`src/rtl/sha_1_pkg.sv`:
```
// sha_1_pkg: shared types, constants and the tail-word padding helper for the SHA-1 padder.
package sha_1_pkg;
   typedef enum logic [1:0] {FILL, EMIT, EXTRA} state_t;
   localparam int BLOCK_WORDS = 16;
   localparam logic [31:0] PAD_WORD = 32'h8000_0000;
   function automatic logic [31:0] pad_word(input logic [31:0] w, input logic [2:0] nb);
      return nb == 3'd0 ? PAD_WORD :
             nb == 3'd1 ? {w[31:24], 24'h80_0000} :
             nb == 3'd2 ? {w[31:16], 16'h8000} :
             nb == 3'd3 ? {w[31:8], 8'h80} : w;
   endfunction
endpackage

```
`src/rtl/sha_1_padder.sv`:
```
// sha_1_padder: packs a big-endian word stream into padded 512-bit SHA-1 blocks,
// appending 0x80, zero fill and the 64-bit bit length, with an extra block when it does not fit.
module sha_1_padder
   import sha_1_pkg::*;
#(
   parameter int LEN_WIDTH = 64
) (
   input  logic        clk,
   input  logic        reset_n,
   input  logic [31:0] in_word,
   input  logic        in_valid,
   input  logic        in_last,
   input  logic [2:0]  in_bytes,
   output logic        in_ready,
   output logic [31:0] blk_data [BLOCK_WORDS],
   output logic        blk_valid,
   input  logic        blk_ready,
   output logic        blk_first,
   output logic        blk_last
);
   state_t               state;
   logic [3:0]           idx;
   logic [LEN_WIDTH-1:0] len;
   logic [LEN_WIDTH-1:0] len_add;
   logic                 pend;
   logic                 pend_pad;
   logic [2:0]           nb;
   logic [4:0]           p;
   logic [63:0]          l_fill;
   logic [63:0]          l_ext;
   logic [31:0]          fill_data [BLOCK_WORDS];
   logic [31:0]          ext_data [BLOCK_WORDS];
   assign in_ready = reset_n && state == FILL;
   always_comb begin
      nb = in_bytes > 3'd4 ? 3'd4 : in_bytes;
      len_add = len + (in_last ? LEN_WIDTH'({nb, 3'b000}) : LEN_WIDTH'(32));
      l_fill = 64'(len_add);
      l_ext = 64'(len);
      p = {1'b0, idx} + {4'b0000, nb == 3'd4};
      for (int j = 0; j < BLOCK_WORDS; j++) begin
         fill_data[j] = 5'(j) < {1'b0, idx} ? blk_data[j] :
                        5'(j) == {1'b0, idx} ? (in_last ? pad_word(in_word, nb) : in_word) :
                        (in_last && 5'(j) == p) ? PAD_WORD : 32'h0;
         ext_data[j] = 32'h0;
      end
      // the length only lands here when the 0x80 word left room for it
      if (in_last && p <= 5'd13) begin
         fill_data[14] = l_fill[63:32];
         fill_data[15] = l_fill[31:0];
      end
      ext_data[0] = pend_pad ? PAD_WORD : 32'h0;
      ext_data[14] = l_ext[63:32];
      ext_data[15] = l_ext[31:0];
   end
   always_ff @(posedge clk) begin
      if (!reset_n) begin
         state <= FILL;
         idx <= 4'd0;
         len <= '0;
         blk_first <= 1'b1;
         blk_valid <= 1'b0;
         blk_last <= 1'b0;
         pend <= 1'b0;
         pend_pad <= 1'b0;
         for (int j = 0; j < BLOCK_WORDS; j++) blk_data[j] <= 32'h0;
      end else begin
         case (state)
            FILL: if (in_valid) begin
               blk_data <= fill_data;
               len <= len_add;
               if (in_last) begin
                  state <= EMIT;
                  blk_valid <= 1'b1;
                  blk_last <= p <= 5'd13;
                  pend <= p > 5'd13;
                  pend_pad <= p == 5'd16;
               end else if (idx == 4'd15) begin
                  state <= EMIT;
                  blk_valid <= 1'b1;
                  blk_last <= 1'b0;
               end else idx <= idx + 4'd1;
            end
            EMIT: if (blk_ready) begin
               blk_valid <= 1'b0;
               blk_first <= blk_last;
               if (blk_last) len <= '0;
               state <= pend ? EXTRA : FILL;
               idx <= 4'd0;
            end
            EXTRA: begin
               blk_data <= ext_data;
               blk_last <= 1'b1;
               blk_valid <= 1'b1;
               pend <= 1'b0;
               state <= EMIT;
            end
            default: state <= FILL;
         endcase
      end
   end
endmodule

```
`config.mk`:
```
export PLATFORM = ihp-sg13g2
export DESIGN_NAME = sha_1_padder
export DESIGN_NICKNAME = d
export VERILOG_FILES = /design/src/rtl/sha_1_pkg.sv /design/src/rtl/sha_1_padder.sv
export SDC_FILE = /design/constraint.sdc
export NUM_CORES = 1
export LEC_CHECK = 0
export ABC_AREA = 0
export BUFFER_PORTS_ARGS = -buffer_cell sg13g2_buf_1
export CORE_MARGIN = 20
export CORE_UTILIZATION = 55
export DETAILED_ROUTE_END_ITERATION = 8
export GPL_TIMING_DRIVEN = 1
export PLACE_DENSITY = 0.77
export RECOVER_POWER = 25
export REMOVE_ABC_BUFFERS = 1
export SLEW_MARGIN = 15
export SYNTH_ARGS = -nofsm -noshare
export SYNTH_HDL_FRONTEND = slang
export SYNTH_SLANG_ARGS = --single-unit
export TNS_END_PERCENT = 100
```
`constraint.sdc`:
```
create_clock -name clk -period 2.12 [get_ports clk]
set_input_delay 0.424 -clock clk [delete_from_list [all_inputs] [get_ports clk]]
set_output_delay 0.424 -clock clk [all_outputs]
set_load 0.02 [all_outputs]
```
==> results of run 1 <==
==> state kept, by name, summed over array words and instances, names as in the netlist <==
| signal | cells |
|---|---|
| blk_valid | 1 |
| state | 2 |
| l_ext | 61 |
| pend | 1 |
| pend_pad | 1 |
| blk_last | 1 |
| blk_first | 1 |
| blk_data | 512 |
| idx | 4 |
==> worst min-delay path by stage <==
stage | from | end | slack [ps]
floorplan | pend | state[1] | 260
global placement | blk_data[27] | blk_data[27] | 280
detailed placement | blk_data[27] | blk_data[27] | 280
CTS | blk_data[27] | blk_data[27] | 290
global route | pend | state[1] | 310
finish | blk_data[28] | blk_data[28] | 290
==> through the flow <==
step                      setup TNS, ps  instances  hold slack (ps)
after global placement                0       4196              277
after detailed placement              0       4196              283
final                                 0       4296              288
after floorplan                -1731100       3148              259
after global routing                  0       4296              313
after CTS                             0       4293              290
==> power by group through the flow <==
| stage | clock [mW] | sequential (mW) | combinational [mW] |
|---|---|---|---|
| final | 10.1 | 15.2 | 1.60 |
| after global routing | 10.4 | 15.2 | 1.73 |
| after CTS | 10.0 | 15.2 | 1.55 |
| after detailed placement | 0 | 15.3 | 1.54 |
| after global placement | 0 | 15.3 | 1.53 |
| after floorplan | 0 | 15.3 | 0.687 |
==> cells by family after synthesis <==
family,count (synthesis)
compound gates,845
xor+xnor,21
buf+inv,511
flops,584
mux,19
other cells,1
simple gates,1036
==> metal layers <==
metal | vias up | wire (microns) | GRT usage [%]
Metal4 | 52 | 11700 | 1.17
Metal5 | - | 654 | 0.0564
Metal2 | 13200 | 74200 | 39.6
Metal3 | 1426 | 68800 | 26.1
Metal1 | 13000 | - | -
==> synth_stat cells (all sizes together), types with 40 or more instances <==
master,instances
and2,69
buf,452
nand3,47
nand4,51
o21ai,166
inv,59
a21oi,135
nor4,40
dfrbpq,584
nor3,75
a221oi,47
nand2,83
nor2,559
a22oi,461
==> area by class of cell <==
| class | count | area, sq um |
|---|---|---|
| inverters | 59 | 321 |
| fillers | 4403 | 28400 |
| flip-flops and latches | 584 | 28600 |
| clock buffers | 97 | 4400 |
| diodes | 3 | 16.3 |
| repair buffers | 1048 | 8090 |
| multi-input cells | 1921 | 18400 |
| tie cells | 584 | 4240 |
==> critical path: stages, from the launching register on <==
cell and delay, ps:
dfrbpq_1 240, nand4_1 300, nor4_2 310, buf_1 180, nand4_1 260, xnor2_1 150
a221oi_1 280, nor3_1 80
==> results.yml, run 1 <==
sta:
  worst_pin_slew_ps: 712
  worst_slack_ps: 165
  drv_fanout: 2
  maxSlewHeadroom_pct: 71.6
  fin_worst_skew_ps: 8.80
  finalCritPeriodShare_pct: 92.2
  timing.final.hold_violations: 0
  setup_viol: 0
  timing.fmax_mhz: 512
  fin_crit_ps: 1950
  rsz0062_at_grt: "false"
  drv_slew: 0
detailed_routing:
  routed_via_density: 6.45
  wire_per_inst_microns: 36.2
  ant_nets: 0
  drc_errors: 0
  vias: 27700
  drtIter0Drc: 2689
  first_pass_iters: 5
  drt-total-wl_microns: 155000
cts:
  clockBufferDepth: 3
  hold_buffers: 0
  clk_pin_slew_ps: 30
  post_cts_resize_count: 0
  htreeDepth: 4
  postCtsSetupBuffers: 0
  clkSinkCount: 584
  root_buffer: "buf_16"
  insertion_delay_ps: 340
  cts_tree: "built"
  cts-buffers-inserted: 90
pwr:
  intPower_mw: 22.1
  p_sw_mw: 4.70
  power_density_nw_per_um2: 419
  pwr-share-clk_pct: 37.5
  p_seq_share_pct: 56.5
  total_power_mw: 26.8
  combPwrFrac_pct: 6.0
  switching_share_pct: 17.5
  leakagePower_nw: 2130
  ir_drop_mv: 16.8
critical_path:
  worstSetupPathType: "flop to flop"
  r2r-end: "blk_data[38]"
  crit_path_start_kind: "flop"
  worstPathRequired_ps: 2320
  cp_max_fo: 7
  crit_path_start: "l_ext[22]"
  r2r_slack_ps: 170
  ff2ff_path_depth: 7
  endpoint: "blk_data[38]"
  cp-end-kind: "flop"
  r2r_start: "l_ext[22]"
  arrival_ps: 2160
logic_synthesis:
  syn_area_per_cell_sq_um: 17.1
  synthTopCellsByArea: "dfrbpq_1 (55%), a22oi_1 (9.7%), nor2_1 (7.8%)"
  synthFlopType: "dfrbpq_1"
  ys_seq_area_share_pct: 55.5
  synth_xor_area_share_pct: 0.591
  synth_compound_area_share_pct: 17.2
  muxShareOfSynthArea_pct: 0.669
  netlist_area_sq_um: 51600
  synthCells: 3017
  synth_simple_gate_area_share_pct: 17.1
  synth_top_area_cell: "dfrbpq_1"
  ys_ff_latch: 584
  synth.distinct_cells: 37
  ys_warn_count: 1
  synth_comb_area_leader: "compound AO/OA/AOI/OAI gates"
  netlist.area_leader.share_pct: 55.5
cells_and_area:
  layout-drive-gt1-share_pct: 4.82
  mostFrequentLayoutCells: "buf_1 (959), dfrbpq_1 (584), tiehi (584)"
  area.growth.synth_to_final_pct: 24.2
  fin_area_sq_um: 64000
  nets: 4328
  fin_util_pct: 69.3
  final_common_cell: "buf_1"
grt:
  grt_pass1_wl_microns: 221000
  grt_pass1_vias: 26600
  grt-ovfl-total: 0
  grt_max_degree: 17
  track_usage_pct: 16.4
  antenna_found_initial: 1
floorplan:
  die_w_microns: 346
  initial_core_util_pct: 55.8
  die_area_sq_um: 120000
  die-height_microns: 346
  nWellTaps: 0
  coreArea_sq_um: 92500
  io_pins: 556
  rows: 80
placed_design:
  post-place-ws_ps: 55.7
  place_area_sq_um: 59600
  place.port_buffers: 555
  gp_congestion: 0.611
  hpwl_microns: 121000
status:
  violations: "max-fanout violations"
  outcome: "finished with violations"
worst_hold_path:
  hold_class: "flop to flop"
  whs_path_depth: 2
job:
  cap_violations: 0
Note: power is estimated with default switching activity, not from simulation.
==> run 2, diff against run 1 <==
--- a/config.mk
+++ b/config.mk
@@ -7,11 +7,12 @@
 export LEC_CHECK = 0
 export ABC_AREA = 0
 export BUFFER_PORTS_ARGS = -buffer_cell sg13g2_buf_1
+export CORE_ASPECT_RATIO = 0.8
 export CORE_MARGIN = 20
-export CORE_UTILIZATION = 55
+export CORE_UTILIZATION = 45
 export DETAILED_ROUTE_END_ITERATION = 8
 export GPL_TIMING_DRIVEN = 1
-export PLACE_DENSITY = 0.77
+export PLACE_DENSITY = 0.64
 export RECOVER_POWER = 25
 export REMOVE_ABC_BUFFERS = 1
 export SLEW_MARGIN = 15
==> run 2 against run 1 <==
The flow still finishes with violations (max-fanout violations). Fmax is 1.7% higher. Register-to-register slack improved by 30 ps. Combinational power is essentially flat. Highest routed layer unchanged. Via count is 2.4% lower. Worst setup slack improved by 33 ps.
==> results.yml, run 2 (same netlist as run 1, synthesis figures left out) <==
sta:
  worst_slack_ps: 198
  worst_pin_slew_ps: 686
  fin_worst_skew_ps: 60.3
  timing.final.hold_violations: 0
  maxSlewHeadroom_pct: 72.7
  timing.fmax_mhz: 520
  finalCritPeriodShare_pct: 90.6
  setup_viol: 0
  rsz0062_at_grt: "false"
  drv_fanout: 1
  hold_ws_ps: 288
  drv_slew: 0
  fin_crit_ps: 1920
pwr:
  intPower_mw: 22.1
  leakagePower_nw: 3360
  p_seq_share_pct: 56.4
  ir_drop_mv: 5.82
  pwr-share-clk_pct: 37.6
  power_density_nw_per_um2: 419
  p_sw_mw: 4.76
  switching_share_pct: 17.7
  combPwrFrac_pct: 6.0
cells_and_area:
  largest_reg_flops: 512
  final_common_cell: "buf_1"
  area.growth.synth_to_final_pct: 24.5
  nets: 4351
  layout-drive-gt1-share_pct: 5.47
  top_register: "blk_data"
  diodes: 0
  fin_util_pct: 56.8
  mostFrequentLayoutCells: "buf_1 (955), dfrbpq_1 (584), tiehi (584)"
  fillers: 6177
critical_path:
  cp_num_cells: 8
  r2r_start: "l_ext[32]"
  cp_max_fo: 8
  path_buf_inv: 2
  r2r-end: "blk_data[39]"
  endpoint: "blk_data[39]"
  slowest_stage: "nand4_1"
  crit_family: "simple AND/OR/NAND/NOR gates"
  cp-end-kind: "flop"
  path_cells: "nand4_1 -> nor4_2 -> nand4_1 -> buf_1 -> buf_1 -> nor3_1 -> o21ai_1 -> a21oi_1"
  ff2ff_path_depth: 8
  slowest_delay_ps: 350
  crit_path_start_kind: "flop"
  worstSetupPathType: "flop to flop"
  arrival_ps: 2120
  r2r_slack_ps: 200
  crit_path_start: "l_ext[32]"
  worstPathRequired_ps: 2320
placed_design:
  gp_congestion: 0.578
  place.port_buffers: 555
  post-place-ws_ps: -10.6
  hpwl_microns: 128000
floorplan:
  rows: 79
  nWellTaps: 0
  initial_core_util_pct: 45.7
  die-height_microns: 343
  coreArea_sq_um: 113000
  die_area_sq_um: 143000
  io_pins: 556
  die_w_microns: 418
detailed_routing:
  first_pass_iters: 6
  metal3_length_microns: 73900
  routed_via_density: 6.27
  vias: 27100
  drt-total-wl_microns: 161000
  drtIter0Drc: 1956
  wl_metal2_microns: 77800
  wire_per_inst_microns: 37.4
  drc_errors: 0
  ant_nets: 0
  wl_metal4_microns: 9560
cts:
  insertion_delay_ps: 370
  root_buffer: "buf_16"
  cts-buffers-inserted: 90
  clkSinkCount: 584
  clk_pin_slew_ps: 30
  cts_tree: "built"
  clockBufferDepth: 3
  htreeDepth: 4
grt:
  antenna_found_initial: 0
  grt_pass1_vias: 26700
  grt_max_degree: 17
  grt_pass1_wl_microns: 225000
  grt-ovfl-total: 0
  track_usage_pct: 14.1
status:
  violations: "max-fanout violations"
  outcome: "finished with violations"
job:
  cap_violations: 0
worst_hold_path:
  hold_class: "flop to flop"
  whs_path_depth: 2
-- run 2: cell count changes in the layout (fill, tap and decap cells not counted), moves of 2 or more --
cell	previous run	this run
antennanp	3	0
buf_4	16	18
buf_1	959	955
buf_8	16	13
buf_2	57	85
-- run 2: worst reg2reg max path: stages (launching register included) --
cell      delay, ps
dfrbpq_1        270
nand4_1         350
nor4_2          250
nand4_1         150
buf_1           230
buf_1           210
nor3_1          140
o21ai_1         100
a21oi_1          90
-- run 2: layer usage --
layer | vias to the layer above | part of all wire [%] | GRT usage [%]
Metal1 | 13100 | - | -
Metal2 | 12900 | 48 | 33.3
Metal3 | 1068 | 46 | 23.3
Metal4 | 15 | 5.9 | 0.781
Metal5 | - | 0.090 | 0
-- run 2: cell type report --
class	instances	area, sq um	share of cell area [%]
multi-input cells	1921	18400	28.6
inverters	59	321	0.500
flip-flops and latches	584	28600	44.6
clock buffers	97	4400	6.85
repair buffers	1071	8270	12.9
tie cells	584	4240	6.60
-- run 2: worst min-delay path by stage --
stage	from	slack, ps	to
2_1_floorplan	pend	260	state[1]
3_3_place_gp	blk_data[229]	280	blk_data[229]
3_5_place_dp	pend	280	state[1]
4_1_cts	pend	290	state[1]
5_1_grt	l_ext[25]	240	blk_data[25]
6_report	blk_data[229]	290	blk_data[229]
-- run 2: through the flow --
step           instances  cell area [sq um]  setup TNS, ps  power (mW)
5_1_grt             4316              64200              0        27.4
3_3_place_gp        4213              59700              0        16.9
3_5_place_dp        4214              59800          -15.2        16.9
4_1_cts             4311              64200              0        26.8
2_1_floorplan       3148              51500       -1731100        16.0
6_report            4316              64200              0        26.9
-- run 2: power by group through the flow --
stage / combinational, mW / clock, mW / sequential, mW
floorplan: 0.687 / 0 / 15.3
global placement: 1.58 / 0 / 15.3
detailed placement: 1.59 / 0 / 15.3
CTS: 1.59 / 10.1 / 15.2
global route: 1.78 / 10.5 / 15.2
finish: 1.62 / 10.1 / 15.2
-- run 2: timing repair --
action / 4_1_cts / 5_1_grt
gates resized for setup: 0 / 5
setup endpoints to repair: 0 / 37
endpoints found under the hold margin: 0 / 0
hold buffers: 0 / 0
setup buffers: 0 / 5
==> run 3, diff against run 2 <==
--- a/config.mk
+++ b/config.mk
@@ -12,7 +12,7 @@
 export CORE_UTILIZATION = 45
 export DETAILED_ROUTE_END_ITERATION = 8
 export GPL_TIMING_DRIVEN = 1
-export PLACE_DENSITY = 0.64
+export PLACE_DENSITY = 0.68
 export RECOVER_POWER = 25
 export REMOVE_ABC_BUFFERS = 1
 export SLEW_MARGIN = 15
==> run 3 against run 2 <==
The flow still finishes with violations (max-fanout violations). Sequential share of layout area about the same. Final cell count increased by 0.16%. Register-to-register slack about the same. Sequential cell count unchanged. First-iteration DRC count increased by 13%. Wire length decreased by 0.89%. Fmax increased by 0.20%. Via count increased by 0.16%. Hold slack improved by 3.8 ps. Design area about the same. Critical path type unchanged. Largest cell class unchanged.
==> results.yml, run 3 (same netlist as run 1, synthesis figures left out) <==
detailed_routing:
  metal3_length_microns: 73000
  ant_nets: 0
  vias: 27100
  routed_via_density: 6.27
  first_pass_iters: 5
  wl_metal2_microns: 77400
  drt-total-wl_microns: 160000
  wl_metal4_microns: 9200
  wire_per_inst_microns: 37.0
  drtIter0Drc: 2204
  drc_errors: 0
critical_path:
  r2r_slack_ps: 200
  worstSetupPathType: "flop to flop"
  crit_path_start_kind: "flop"
  cp-end-kind: "flop"
  ff2ff_path_depth: 7
  worstPathRequired_ps: 2330
  arrival_ps: 2130
  crit_path_start: "l_ext[28]"
  r2r-end: "l_ext[61]"
  endpoint: "l_ext[61]"
  r2r_start: "l_ext[28]"
  cp_max_fo: 8
cts:
  clockBufferDepth: 3
  htreeDepth: 4
  clk_pin_slew_ps: 30
  cts-buffers-inserted: 90
  clkSinkCount: 584
  hold_buffers: 0
  cts_tree: "built"
  insertion_delay_ps: 360
  root_buffer: "buf_16"
sta:
  rsz0062_at_grt: "false"
  timing.fmax_mhz: 521
  fin_crit_ps: 1920
  setup_viol: 0
  maxSlewHeadroom_pct: 71.4
  hold_ws_ps: 292
  finalCritPeriodShare_pct: 90.5
  worst_pin_slew_ps: 718
  timing.final.hold_violations: 0
  fin_worst_skew_ps: 42.2
  drv_fanout: 1
  worst_slack_ps: 202
  drv_slew: 0
floorplan:
  rows: 79
  die_area_sq_um: 143000
  coreArea_sq_um: 113000
  nWellTaps: 0
  die_w_microns: 418
  initial_core_util_pct: 45.7
  io_pins: 556
  die-height_microns: 343
job:
  cap_violations: 0
grt:
  grt_pass1_vias: 26400
  top_usage_layer: "Metal2"
  grt-ovfl-total: 0
  track_usage_pct: 14.0
  grt_max_degree: 17
  grt_pass1_wl_microns: 224000
  metal4_usage_pct: 0.784
  grt_util_metal3_pct: 23.1
  use_metal2_pct: 33.2
  antenna_found_initial: 0
pwr:
  leakagePower_nw: 3360
  ir_drop_mv: 10.9
  power_density_nw_per_um2: 419
cells_and_area:
  top_register: "blk_data"
  largest_reg_flops: 512
  layout-drive-gt1-share_pct: 5.07
  mostFrequentLayoutCells: "buf_1 (978), dfrbpq_1 (584), tiehi (584)"
  fin_area_sq_um: 64200
  fin_util_pct: 56.9
  final_common_cell: "buf_1"
  instances_no_fill: 4323
  nets: 4358
  area.growth.synth_to_final_pct: 24.5
  diodes: 0
status:
  outcome: "finished with violations"
  violations: "max-fanout violations"
worst_hold_path:
  hold_class: "flop to flop"
  whs_path_depth: 2
placed_design:
  place.port_buffers: 555
  hpwl_microns: 127000
  gp_congestion: 0.571
  dp_cells: 4224
  place_area_sq_um: 59800
  post-place-ws_ps: -20.4
==> run 3: metrics by stage <==
| stage | power (mW) | setup TNS [ps] |
|---|---|---|
| 2_1_floorplan | 16.0 | -1731100 |
| 3_3_place_gp | 16.9 | -22.5 |
| 3_5_place_dp | 16.9 | -41.0 |
| 4_1_cts | 26.9 | 0 |
| 5_1_grt | 27.5 | 0 |
| 6_report | 26.9 | 0 |
==> run 3: worst min path at each step <==
| stage | startpoint | endpoint |
|---|---|---|
| finish | blk_data[27] | blk_data[27] |
| global route | l_ext[23] | l_ext[24] |
| CTS | pend | state[1] |
| detailed placement | pend | state[1] |
| global placement | pend | state[1] |
| floorplan | pend | state[1] |
==> run 3: area by class of cell <==
type / instances / area, sq um
multi-input cells: 1921 / 18400
flip-flops and latches: 584 / 28600
tie cells: 584 / 4240
repair buffers: 1078 / 8290
fillers: 6189 / 48700
inverters: 59 / 321
clock buffers: 97 / 4400
==> run 3: power by group <==
group / total (mW) / switching, mW / internal (mW)
Combinational: 1.63 / 1.23 / 0.397
Clock: 10.1 / 3.48 / 6.64
Sequential: 15.2 / 0.0665 / 15.1
Total: 26.9 / 4.79 / 22.1
==> run 3: timing repair <==
| action | 4_1_cts | 5_1_grt |
|---|---|---|
| setup buffers | 0 | 2 |
| setup endpoints to repair | 0 | 9 |
| gates resized for setup | 0 | 1 |
==> run 3: routing by layer <==
metal	vias to the layer above	share of wire, %
Metal5	-	0.24
Metal2	12900	48
Metal3	1110	46
Metal1	13100	-
Metal4	32	5.7
==> run 3: worst max-delay path: stages, from the launching register on <==
cell,delay (ps)
dfrbpq_1,280
nand4_1,350
nor4_2,270
and4_1,290
nand3_1,190
buf_1,160
nor4_1,150
a21o_1,110
